--- config.mk ---
export PLATFORM = asap7
export DESIGN_NAME = dht11_responder
export DESIGN_NICKNAME = d
export VERILOG_FILES = /design/src/rtl/dht11_responder.sv
export SDC_FILE = /design/constraint.sdc
export NUM_CORES = 1
export LEC_CHECK = 0
export ABC_AREA = 1
export BUFFER_PORTS_ARGS = -buffer_cell BUFx2_ASAP7_75t_R
export CORE_AREA = 1.2 1.2 16.2 16.4
export CORNER = WC
export CTS_CLUSTER_SIZE = 40
export DETAILED_ROUTE_END_ITERATION = 8
export DIE_AREA = 0 0 17.4 17.6
export PLACE_DENSITY = 0.68
export SYNTH_ARGS = -nofsm -noshare
export SYNTH_HDL_FRONTEND = slang
export SYNTH_SLANG_ARGS = --single-unit
--- constraint.sdc ---
# times in ps, capacitances in fF
create_clock -name i_Clock -period 765 [get_ports i_Clock]
set_input_delay 229.5 -clock i_Clock [delete_from_list [all_inputs] [get_ports i_Clock]]
set_output_delay 229.5 -clock i_Clock [all_outputs]
set_load 2 [all_outputs]
--- src/rtl/dht11_responder.sv ---
`default_nettype none
// +----------------------------------------------------------------------+
// | dht11_responder: open-drain DHT11 sensor emulator (ACK + 40-bit frame)|
// | Revision: 1.0                                                          |
// +----------------------------------------------------------------------+
module dht11_responder #(
  parameter int START_MIN_CYC = 900000,
  parameter int RESP_DLY_CYC  = 1500,
  parameter int ACK_LOW_CYC   = 4000,
  parameter int ACK_HIGH_CYC  = 4000,
  parameter int BIT_LOW_CYC   = 2500,
  parameter int BIT0_HIGH_CYC = 1350,
  parameter int BIT1_HIGH_CYC = 3500
) (
  input  logic       i_Clock,
  input  logic       i_Rst,
  input  logic       i_En,
  input  logic       i_Dht_Line,
  output logic       o_Drive_Low,
  input  logic [7:0] i_Hum_Int,
  input  logic [7:0] i_Hum_Float,
  input  logic [7:0] i_Temp_Int,
  input  logic [7:0] i_Temp_Float,
  input  logic [7:0] i_Crc_Xor,
  output logic       o_Busy,
  output logic       o_Done
);

  localparam logic [23:0] c_start_min = 24'(START_MIN_CYC);
  localparam logic [23:0] c_resp_last = 24'(RESP_DLY_CYC - 1);
  localparam logic [23:0] c_ackl_last = 24'(ACK_LOW_CYC - 1);
  localparam logic [23:0] c_ackh_last = 24'(ACK_HIGH_CYC - 1);
  localparam logic [23:0] c_bitl_last = 24'(BIT_LOW_CYC - 1);
  localparam logic [23:0] c_bit0_last = 24'(BIT0_HIGH_CYC - 1);
  localparam logic [23:0] c_bit1_last = 24'(BIT1_HIGH_CYC - 1);
  localparam logic [5:0]  c_last_bit  = 6'd39;

  typedef enum logic [2:0] {
    S_IDLE      = 3'd0,
    S_START_LOW = 3'd1,
    S_WAIT_DLY  = 3'd2,
    S_ACK_LOW   = 3'd3,
    S_ACK_HIGH  = 3'd4,
    S_BIT_LOW   = 3'd5,
    S_BIT_HIGH  = 3'd6,
    S_END_LOW   = 3'd7
  } state_t;

  state_t      r_state;
  logic [23:0] r_cnt;
  logic [5:0]  r_bit_idx;
  logic [39:0] r_shift;
  logic        r_line_meta;
  logic        r_line;

  logic [7:0]  w_sum;
  logic [23:0] w_bit_high_last;

  assign w_sum           = 8'(i_Hum_Int + i_Hum_Float + i_Temp_Int + i_Temp_Float);
  assign w_bit_high_last = r_shift[39] ? c_bit1_last : c_bit0_last;

  // Synchronizer resets to the idle-high level so reset never looks like a start.
  always_ff @(posedge i_Clock) begin
    if (i_Rst) begin
      r_line_meta <= 1'b1;
      r_line      <= 1'b1;
    end else begin
      r_line_meta <= i_Dht_Line;
      r_line      <= r_line_meta;
    end
  end

  always_ff @(posedge i_Clock) begin
    if (i_Rst) begin
      r_state     <= S_IDLE;
      r_cnt       <= '0;
      r_bit_idx   <= '0;
      r_shift     <= '0;
      o_Drive_Low <= 1'b0;
      o_Busy      <= 1'b0;
      o_Done      <= 1'b0;
    end else if (!i_En) begin
      r_state     <= S_IDLE;
      r_cnt       <= '0;
      r_bit_idx   <= '0;
      o_Drive_Low <= 1'b0;
      o_Busy      <= 1'b0;
      o_Done      <= 1'b0;
    end else begin
      o_Done <= 1'b0;
      case (r_state)
        S_IDLE: begin
          o_Drive_Low <= 1'b0;
          o_Busy      <= 1'b0;
          if (!r_line) begin
            r_cnt   <= '0;
            r_state <= S_START_LOW;
          end
        end
        S_START_LOW: begin
          if (!r_line) begin
            if (r_cnt < c_start_min) r_cnt <= r_cnt + 24'd1;
          end else if (r_cnt >= c_start_min) begin
            r_shift   <= {i_Hum_Int, i_Hum_Float, i_Temp_Int, i_Temp_Float,
                          w_sum ^ i_Crc_Xor};
            r_bit_idx <= '0;
            r_cnt     <= '0;
            o_Busy    <= 1'b1;
            r_state   <= S_WAIT_DLY;
          end else begin
            r_state <= S_IDLE;
          end
        end
        S_WAIT_DLY: begin
          if (r_cnt == c_resp_last) begin
            r_cnt       <= '0;
            o_Drive_Low <= 1'b1;
            r_state     <= S_ACK_LOW;
          end else r_cnt <= r_cnt + 24'd1;
        end
        S_ACK_LOW: begin
          if (r_cnt == c_ackl_last) begin
            r_cnt       <= '0;
            o_Drive_Low <= 1'b0;
            r_state     <= S_ACK_HIGH;
          end else r_cnt <= r_cnt + 24'd1;
        end
        S_ACK_HIGH: begin
          if (r_cnt == c_ackh_last) begin
            r_cnt       <= '0;
            o_Drive_Low <= 1'b1;
            r_state     <= S_BIT_LOW;
          end else r_cnt <= r_cnt + 24'd1;
        end
        S_BIT_LOW: begin
          if (r_cnt == c_bitl_last) begin
            r_cnt       <= '0;
            o_Drive_Low <= 1'b0;
            r_state     <= S_BIT_HIGH;
          end else r_cnt <= r_cnt + 24'd1;
        end
        S_BIT_HIGH: begin
          // The released width encodes the bit; both exits begin a low phase.
          if (r_cnt == w_bit_high_last) begin
            r_cnt       <= '0;
            r_shift     <= {r_shift[38:0], 1'b0};
            r_bit_idx   <= r_bit_idx + 6'd1;
            o_Drive_Low <= 1'b1;
            r_state     <= (r_bit_idx == c_last_bit) ? S_END_LOW : S_BIT_LOW;
          end else r_cnt <= r_cnt + 24'd1;
        end
        S_END_LOW: begin
          if (r_cnt == c_bitl_last) begin
            r_cnt       <= '0;
            o_Drive_Low <= 1'b0;
            o_Busy      <= 1'b0;
            o_Done      <= 1'b1;
            r_state     <= S_IDLE;
          end else r_cnt <= r_cnt + 24'd1;
        end
        default: begin
          r_state     <= S_IDLE;
          o_Drive_Low <= 1'b0;
          o_Busy      <= 1'b0;
        end
      endcase
    end
  end

endmodule
`default_nettype wire
# Word level (Yosys, flattened, before mapping)
# Cells that the tools add are included.
word_totals:
  input_bits: 44
  output_inout_bits: 3
  regBits: 78
  elab_cells: 96
classes:
  n_addsub: 5
  n_mux: 39
  order_cmp: 2
  bitwise: 3
  n_reduce_logical: 14
  n_eq_ne: 24
ops:
  columns: ["operator", "count"]
  rows:
  - ["two-way mux 24 bit", 8]
  - ["one-hot mux 24 bit (6 select lines)", 1]
  - ["two-way mux 40 bit", 3]
  - ["one-hot mux 40 bit (2 select lines)", 1]
  - ["== test 24 x 12 -> 1 bit, second input constant", 2]
  - ["adder 24 x 1 -> 24 bit, second input constant", 1]
  - ["adder 8 bit", 3]
  - ["== test 24 x 11 -> 1 bit, second input constant", 1]
  - ["== test 24 x 12 -> 1 bit", 1]
  - [">= comparator 24 x 20 -> 1 bit, second input constant", 1]
  - ["< comparator 24 x 20 -> 1 bit, second input constant", 1]
  - ["two-way mux 3 bit", 8]
  - ["one-hot mux 3 bit (8 select lines)", 1]
  - ["two-way mux 6 bit", 3]
  - ["inequality test 2 bit, second input constant", 9]
  - ["== test 3 bit, second input constant", 4]
  - ["two-way mux 12 bit", 1]
  - ["one-hot mux 6 bit (2 select lines)", 1]
  - ["two-way mux 1 bit", 8]
  - ["AND reduction 4 bit", 2]
  - ["AND reduction 8 bit", 1]
  - ["XOR 8 bit", 1]
  - ["adder 6 x 1 -> 6 bit, second input constant", 1]
  - ["== test 3 x 2 -> 1 bit, second input constant", 2]
  - ["17 further kinds", 22]

# Logic depth before layout (Yosys ltp)
# Gate-level depths: netlist of the first run.
logic_depth:
  word_depth: 7
  ltp_mapped: 14
  mapped_depth_nobuf: 14

# Worst setup path before layout of the first run
# Ideal clock, no wire load.
synth_path:
  path_type: "input to register"
  start: "in i_Hum_Float[1]"
  end: "reg r_shift[7]"
  path_buffers: 1
  arrival_time_ps: 730.8
  cell_stages: 13
  required_time_ps: 735.1
  setup_slack_ps: 4.3
  setup_time_ps: 29.9
  cell_sequence: "FAx1 > FAx1 > AND3x1 > BUFx2 > FAx1 > INVx1 > NAND3x1 > NOR2x1 > NOR2x1 > XOR2x2 > AOI21x1 > NAND2x1 > AOI21x1"
synth_via:
  elab_chain_len: 7
synth_lines:
  columns: ["item", "line_no", "source"]
  rows:
  - ["from (decl)", "21", "input logic [7:0] i_Hum_Float,"]
  - ["adder 8 bit (3 in a row)", "59", "assign w_sum = 8'(i_Hum_Int + i_Hum_Float + i_Temp_Int + i_Temp_Float);"]
  - ["XOR 8 bit", "105", "w_sum ^ i_Crc_Xor};"]
  - ["two-way mux 40 bit", "103", "end else if (r_cnt >= c_start_min) begin"]
  - ["two-way mux 40 bit", "101", "if (!r_line) begin"]
  - ["one-hot mux 40 bit (2 select lines)", "91", "case (r_state)"]
  - ["to (signal assigned)", "104", "r_shift <= {i_Hum_Int, i_Hum_Float, i_Temp_Int, i_Temp_Float,"]
  - ["to (signal assigned)", "146", "r_shift <= {r_shift[38:0], 1'b0};"]
  - ["to (decl)", "52", "logic [39:0] r_shift;"]
# No other way between the ends. The select of a mux whose other input is x is not followed.
# A chain may end at the register's enable or synchronous reset.

# Worst setup path in the final report of the first run
layout_path:
  start: "in i_Hum_Int[1]"
  end: "reg r_shift[7]"
layout_via:
  elab_chain_len: 7
layout_lines:
  columns: ["item", "line_no", "source"]
  rows:
  - ["from (decl)", "20", "input logic [7:0] i_Hum_Int,"]
  - ["adder 8 bit (3 in a row)", "59", null]
  - ["XOR 8 bit", "105", null]
  - ["two-way mux 40 bit", "103", null]
  - ["two-way mux 40 bit", "101", null]
  - ["one-hot mux 40 bit (2 select lines)", "91", null]
# No other way between the ends. The select of a mux whose other input is x is not followed.

==> results of run 1 <==
[flip-flops by register name, summed over array words and instances (netlist names)]
name / cells
o_Busy: 1
o_Done: 1
o_Drive_Low: 1
r_bit_idx: 6
r_cnt: 24
r_line: 1
r_line_meta: 1
r_shift: 40
r_state: 3
[worst paths after layout]
kind / slack (ps) / depth (start not counted) / start / endpoint
max: 53 / 13 / i_Hum_Int[1] / r_shift[7]
min: 64 / 1 / r_line_meta / r_line
max reg2reg: 160 / 11 / r_cnt[11] / r_cnt[1]
min reg2reg: 64 / 1 / r_line_meta / r_line
[power groups by stage]
stage	registers [mW]	clock network (mW)	logic, mW
6_report	0.0968	0.0645	0.0653
5_1_grt	0.0968	0.0684	0.0687
3_5_place_dp	0.101	0	0.0657
2_1_floorplan	0.101	0	0.0555
3_3_place_gp	0.101	0	0.0656
4_1_cts	0.0968	0.0655	0.0658
[through the flow]
| step | utilization [%] | std cells | worst slack, ps | hold slack, ps | total power [mW] |
|---|---|---|---|---|---|
| after floorplan | - | 752 | 4.31 | 67.2 | 0.156 |
| after global placement | 41.7 | 887 | -33.8 | 69.3 | 0.166 |
| after detailed placement | 41.7 | 887 | -38.8 | 69.1 | 0.167 |
| after CTS | 42.4 | 902 | 60.8 | 64.5 | 0.228 |
| after global routing | 42.4 | 902 | 35.9 | 66.8 | 0.234 |
| final | 42.4 | 902 | 53.1 | 63.8 | 0.227 |
[cells by family (layout without fill, tap and decap cells)]
| logic type | Yosys count | in the layout |
|---|---|---|
| compound gates | 190 | 190 |
| fa+ha+maj | 16 | 16 |
| buf+inv | 128 | 168 |
| flops | 78 | 78 |
| simple gates | 309 | 309 |
| xor+xnor | 31 | 31 |
[metal layers]
metal  vias to the layer above  global-route usage, %  part of all wire, %
M2                        3192                   15.2                   42
M7                           -                      0                    0
M4                          22                   2.14                  8.7
M6                           0                      0                    0
M5                           0                   1.24                  1.4
M1                        2435                      -                    -
M3                         266                   13.0                   48
[layout make-up]
class	instances	area (µm²)
sequential	78	22.7
clock inverter	2	0.146
multi-input combinational	546	57.6
fill	1133	128
tap	110	3.21
inverter	87	3.89
timing repair buffer	66	5.07
clock buffer	13	1.60
[cell usage in the layout, fill, tap and decap left out, drive strengths merged, types with 5 or more instances in the layout]
cell,n
NAND2,126
NOR2,94
AO21,90
INV,89
BUF,79
DFFHQN,78
AOI21,67
NAND3,31
XOR2,23
OAI21,23
AND2,20
AND3,18
FA,14
OA21,8
XNOR2,8
OR2,6
OR3,5
NOR3,5
==> metrics, run 1 <==
combinational family with the most area after synthesis=simple AND/OR/NAND/NOR gates; CP max stage delay=124 ps; P&R area growth vs syn=7.50%; clock root buffer=BUFx4; class of the worst hold path=register to register; post-route ant nets=0; Compound-Gate Fraction of Synth Area=22.2%; vias in the first global route=between 5000 and 6000; Hold-fix buffers, CTS=0; simple-gate share of the synthesized area=34.2%; endpoints failing setup=0; die width=17.4 µm; largest net degree at the start of global routing=78; xor/xnor cell area share of the yosys netlist=5.69%; first-pass GRT wire length=about 2600 µm; CP most frequent cell=FAx1; switching share of power=29.2%; drt total wl=1600 µm; die area=306 µm²; Bufs and invs on worst path=2; Synth warnings=1; placed instance area=92.5 µm²; # IOs=47; post-CTS sizing=0; share of cells above drive strength 1=19.8%; M4 WL post-DR=139 µm; std cell rows=55; Crit Path Max Fanout=3; CP top delay family=adder cells; post-synth cell types=31; skew final=8.31 ps; syn avg cell area=0.117 µm²; Num CTS Buffers=9; core footprint=222 µm²; M2 Wirelength=665 µm; per-cell routed wire length=~1.8 µm; Final Cycle Share=93.1%; gp weighted congestion=0.549; max cap viols=0; post-route DRC violation count=0; Max H-tree Level=3; worst-skew pair later-pin latency=96 ps; CTS tree=built; Clk pwr share=28.5%; top cell type's share of synthesized area=around a quarter; PD cells=2400 nW/µm²; Pint=159 µW; Leak Pwr=1070 nW; global route total overflow=0; register bit count reported by yosys=78; Slew Limit Headroom=28.8%; crit path kind=primary input to register; synthesized area=87.7 µm²; Psw=between 60 and 70 µW; GRT Util Overall=6.52%; Fin Setup TNS=0 ps; # diodes=0; status=finished clean; DR WL M3=771 µm; Reg clk slew, reported paths=35 ps; top post-synthesis cells by area=DFFHQNx1, NAND2x1, NOR2x1; adder-cell share of the synthesized area=3.56%; Final nets=approximately 850; vias=5915; Cells after Synth=~750; vias per cell=approximately 6.6; drt first pass iters=4; clk buf depth=2; Synth area leader=DFFHQNx1; Worst setup SP type=primary input; final number of hold-violating endpoints=0; cell area after layout=94.3 µm²; ys flop type=DFFHQNx1; Comb power frac=28.8%; I/O Buffers=46; Worst Path Arrival=778 ps; Die Ht=17.6 µm; Synth async-reset ratio=0%; crit path time final=~710 ps; CP max stage cell=FAx1; Crit path required time=831 ps; Commonest cells post-synth=NAND2x1, NOR2x1, AO21x1, INVx1, DFFHQNx1; dpl hpwl=1190 µm; Seq pwr share=42.7%; Max Slew Vio Count=0; crit path capture type=register; Detailed Route Iter0 Violations=between 100 and 150; Initial Util=39.5%; Max IR drop VDD=696 µV; Post-CTS Setup Inserts=0; Worst Tran Pin Value=228 ps; worst path cell trace=BUFx2 > FAx1 > FAx1 > AND3x1 > FAx1 > INVx1 > NAND3x1 > NOR2x1 > NOR2x1 > XOR2x2 > AOI21x1 > NAND2x1 > AOI21x1; count leader, synth=NAND2x1; Syn Nets=810; RSZ-0062 raised after global routing=no; register area share after synthesis=25.9%; f_max=1400 MHz; CTS sink count=78
Power figures use the tool's default switching activity.
==> inputs of run 2 (changes only) <==
--- a/config.mk
+++ b/config.mk
@@ -9,7 +9,6 @@
 export BUFFER_PORTS_ARGS = -buffer_cell BUFx2_ASAP7_75t_R
 export CORE_AREA = 1.2 1.2 16.2 16.4
 export CORNER = WC
-export CTS_CLUSTER_SIZE = 40
 export DETAILED_ROUTE_END_ITERATION = 8
 export DIE_AREA = 0 0 17.4 17.6
 export PLACE_DENSITY = 0.68
==> constraint.sdc (replaced) <==
# times in ps, capacitances in fF
create_clock -name i_Clock -period 765 [get_ports i_Clock]
set_input_delay 38.25 -clock i_Clock [delete_from_list [all_inputs] [get_ports i_Clock]]
set_output_delay 38.25 -clock i_Clock [all_outputs]
set_load 2 [all_outputs]
==> metrics, run 2 (synthesis results as in run 1) <==
status=finished clean; Worst setup SP type=register; dpl hpwl=1190 µm; CP max stage cell=DFFHQNx1; R2R Setup Slk=172 ps; CTS tree=built; FF-to-FF Start=r_cnt[10]; std cell rows=55; Initial Util=around two fifths; worst hold stages=4; f_max=roughly 1700 MHz; Max Slew Vio Count=0; Reg clk slew, reported paths=41 ps; Detailed Route Iter0 Violations=141; Worst Tran Pin Value=approximately 240 ps; largest register by flop count=r_shift; max reg flops=40; PD cells=~2400 nW/µm²; die area=306 µm²; Final nets=837; Hold Path Origin=i_Hum_Float[6]; die width=17.4 µm; M2 Wirelength=690 µm; Multi-input gate area=57.6 µm²; Leak Pwr=1050 nW; Crit Path Max Fanout=20; crit path capture type=register; largest net degree at the start of global routing=78; drt total wl=1590 µm; Fin Setup TNS=0 ps; skew final=6.97 ps; most frequent cells in the layout=NAND2x1, NOR2x1, AO21x1, INVx1, DFFHQNx1; clock root buffer=BUFx4; Crit path required time=851 ps; Num CTS Buffers=9; drt first pass iters=4; CP most frequent cell=NOR2x1; DR WL M3=755 µm; M4 WL post-DR=127 µm; vias in the first global route=5468; crit path kind=register to register; class of the worst hold path=primary input to register; P&R area growth vs syn=6.47%; min setup slack post-route=172 ps; # IOs=47; DP Cell Count=875; max cap viols=0; Max IR drop VDD=between 700 and 800 µV; post-CTS sizing=0; global route total overflow=0; first-pass GRT wire length=between 2000 and 3000 µm; CP max stage delay=127 ps; CTS sink count=78; post-route DRC violation count=0; register cell area after layout=~23 µm²; Worst Path Arrival=680 ps; worst-skew pair later-pin latency=roughly 96 ps; final number of hold-violating endpoints=0; post-route ant nets=0; fillcell total=roughly 1100; core footprint=222 µm²; gp weighted congestion=0.554; vias=approximately 5800; total power=222 µW; share of cells above drive strength 1=about a fifth; most common cell after layout, fill and taps aside=NAND2x1; worst path cell trace=NOR2x1 > AO21x1 > AOI21x1 > OAI21x1 > NAND2x1 > INVx1 > NOR2x1 > INVx2 > OAI21x1 > NOR2x1; r2r worst-path depth=10; endpoints failing setup=0; Max H-tree Level=3; GRT Util Overall=6.55%; Die Ht=around 18 µm; RSZ-0062 raised after global routing=no; Reg-to-Reg End=r_cnt[4]; Layout Utilization=42.0%; vias per cell=6.52; per-cell routed wire length=between 1.5 and 2 µm; Hold EP=r_shift[30]; # diodes=0; clk buf depth=2; crit path time final=just under 600 ps; Slew Limit Headroom=24.3%; fin cells=around 900; I/O Buffers=46; pre-CTS setup slack=134 ps; Final Cycle Share=between 70 and 80%; biggest regs=r_shift (40), r_cnt (24), r_bit_idx (6)
-- run 2: area by class of cell --
| type | count | area share (%) |
|---|---|---|
| Sequential cell | 78 | 24.4 |
| Tap cell | 110 | 3.44 |
| Clock buffer | 11 | 1.42 |
| Inverter | 87 | 4.17 |
| Timing Repair Buffer | 57 | 4.54 |
| Multi-Input combinational cell | 546 | 61.7 |
| Clock inverter | 4 | 0.375 |
-- run 2: critical path, delay by kind of cell, from the launching register on --
family / cells / cell delay [ps]
AO/OA/AOI/OAI: 4 / 221
AND/OR/NAND/NOR: 4 / 142
buffers and inverters: 2 / 88
flip-flops: 1 / 127
-- run 2: power breakdown --
part,leakage [nW],switching (mW),internal [mW]
Clock,29.0,0.0352,0.0274
Sequential,197,0.000697,0.0959
Combinational,826,0.0315,0.0299
Total,1050,0.0674,0.153
-- run 2: what timing repair did --
item	CTS	global route
hold buffers	3	0
setup buffers	0	0
endpoints found under the hold margin	2	0
-- run 2: metal layers --
metal / vias up / track usage, % / part of all wire [%]
M2: 3163 / 15.7 / 43
M7: - / 0 / 0
M3: 225 / 12.6 / 47
M5: 0 / 0.949 / 1.3
M1: 2417 / - / -
M4: 18 / 2.52 / 8.0
M6: 0 / 0 / 0
-- run 2: worst max-delay path by stage --
stage                   start    endpoint  slack, ps  cells after the start
2_1_floorplan  i_Hum_Float[1]  r_shift[7]        196                     13
3_3_place_gp     i_Hum_Int[1]  r_shift[7]        144                     13
3_5_place_dp     i_Hum_Int[1]  r_shift[7]        134                     13
4_1_cts             r_cnt[11]    r_cnt[4]        166                     11
5_1_grt             r_cnt[10]    r_cnt[4]        142                     10
6_report            r_cnt[10]    r_cnt[4]        172                     10
-- run 2: per-stage QoR --
step                      cell area (µm²)  hold WS, ps
final                                93.4         9.62
after global routing                 93.4         2.91
after CTS                            93.4         6.72
after detailed placement             91.5         68.3
after global placement               91.5         68.2
after floorplan                      87.7         54.6
==> inputs of run 3 (changes only) <==
==> constraint.sdc (replaced) <==
# times in ps, capacitances in fF
create_clock -name i_Clock -period 495 [get_ports i_Clock]
set_input_delay 24.75 -clock i_Clock [delete_from_list [all_inputs] [get_ports i_Clock]]
set_output_delay 24.75 -clock i_Clock [all_outputs]
set_load 2 [all_outputs]
==> metrics, run 3 (synthesis results as in run 1) <==
status=finished clean; Final nets=941; Fin Setup TNS=0 ps; first-pass GRT wire length=~2700 µm; vias in the first global route=5877; CTS tree=built; P&R area growth vs syn=16.9%; largest register by flop count=r_shift; Worst setup SP type=register; I/O Buffers=46; CTS sink count=78; final number of hold-violating endpoints=0; Slew Limit Headroom=29.9%; Crit path required time=564 ps; gp weighted congestion=0.549; Leak Pwr=~1300 nW; crit path kind=register to register; Final Cycle Share=between 90 and 100%; Detailed Route Iter0 Violations=92; Bufs and invs on worst path=3; worst-skew pair later-pin latency=95 ps; Max Slew Vio Count=0; placed instance area=98.6 µm²; Hold EP=r_shift[11]; max reg flops=40; Die Ht=17.6 µm; post-route DRC violation count=0; R2R Setup Slk=4 ps; Worst Path Arrival=559 ps; share of cells above drive strength 1=29.2%; per-cell routed wire length=1.68 µm; M3 usage=13.8%; worst path cell trace=BUFx3 > NAND2x2 > NOR2x1 > NAND2x1 > NOR3x1 > AOI21x1 > NOR2x1 > INVx2 > NOR2x2 > BUFx6f > AO21x1 > AOI21x1; skew final=7.60 ps; most common cell after layout, fill and taps aside=BUFx2; Initial Util=39.5%; DP Cell Count=959; Num CTS Buffers=9; post-route ant nets=0; Max IR drop VDD=between 1000 and 1500 µV; Worst Tran Pin Value=224 ps; die area=306 µm²; CP top delay family=simple AND/OR/NAND/NOR gates; clock root buffer=BUFx4; std cell rows=between 50 and 60; endpoints failing setup=0; global route total overflow=0; worst hold stages=4; # diodes=0; CP max stage delay=just under 100 ps; largest net degree at the start of global routing=43; die width=around 17 µm; RSZ-0062 raised after global routing=yes; Reg-to-Reg End=r_shift[32]; max cap viols=0; most frequent cells in the layout=BUFx2, NAND2x1, AO21x1, NOR2x1, INVx1; clk buf depth=2; Top Usage Layer GRT=M2; FF-to-FF Start=r_cnt[18]; vias per cell=6.32; class of the worst hold path=primary input to register; dpl hpwl=1290 µm; CP max stage cell=DFFHQNx1; Layout Utilization=46.2%; Max H-tree Level=3; vias=6304; crit path time final=491 ps; drt total wl=1680 µm; crit path capture type=register; grt M2 use=15.6%; PD cells=3440 nW/µm²; Reg clk slew, reported paths=between 30 and 40 ps; Crit Path Max Fanout=13; core footprint=between 200 and 250 µm²; fin cells=997; # IOs=47; cell area after layout=103 µm²; biggest regs=r_shift (40), r_cnt (24), r_bit_idx (6); M4 GRT Util=2.33%; hold slack=roughly 4.4 ps; drt first pass iters=4; GRT Util Overall=6.74%; r2r worst-path depth=12; Hold Path Origin=i_Temp_Float[3]; f_max=2040 MHz
-- run 3: changes by cell type in the layout (fill, tap and decap cells not counted), sizes merged --
cell  change
BUF     +108
INV       -4
-- run 3: layer usage --
metal	part of all wire (%)	up-vias	wire length, µm
M7	0	-	0
M6	0	0	0
M5	1.3	0	22
M4	9.1	23	152
M3	49	249	824
M2	40	3405	676
M1	-	2627	-
-- run 3: worst max path at each step --
stage | startpoint | end | slack (ps) | depth (start not counted)
final | r_cnt[18] | r_shift[32] | 4 | 12
after floorplan | i_Hum_Float[1] | r_shift[7] | -56 | 13
after global routing | r_cnt[18] | r_shift[34] | -14 | 12
after detailed placement | i_Hum_Int[1] | r_shift[7] | -89 | 13
after CTS | r_cnt[18] | r_shift[32] | -0.3 | 12
after global placement | i_Hum_Int[1] | r_shift[3] | -85 | 11
-- run 3: stage by stage --
step,worst slack [ps],power [mW]
2_1_floorplan,-56.0,0.241
3_3_place_gp,-85.4,0.262
3_5_place_dp,-89.0,0.263
4_1_cts,-0.282,0.352
5_1_grt,-14.1,0.364
6_report,4.41,0.352
-- run 3: tightest hold or removal path: stages --
cell	delay [ps]
BUFx2	29
AO21x1	34
NAND2x1	19
AOI21x1	15
-- run 3: repair_timing --
action	4_1_cts	5_1_grt
hold buffers	6	8
setup endpoints to repair	41	64
cloned	0	3
hold endpoints to repair	5	8
setup buffers	2	4
gates resized for setup	0	22
pin swaps	0	10
-- run 3: final cells by class --
cell class              instances  area, µm²
clock buffers                  15       1.62
fillers                      1157        120
inverters                      87       3.89
multi-input cells             546       57.9
flip-flops and latches         78       22.7
well taps                     110       3.21
repair buffers                161       13.2
-- run 3: report_power, final --
group,leakage [nW],internal (mW),switching [mW]
sequential,197,0.148,0.00101
clock,27.1,0.0449,0.0485
combinational,1050,0.0565,0.0519
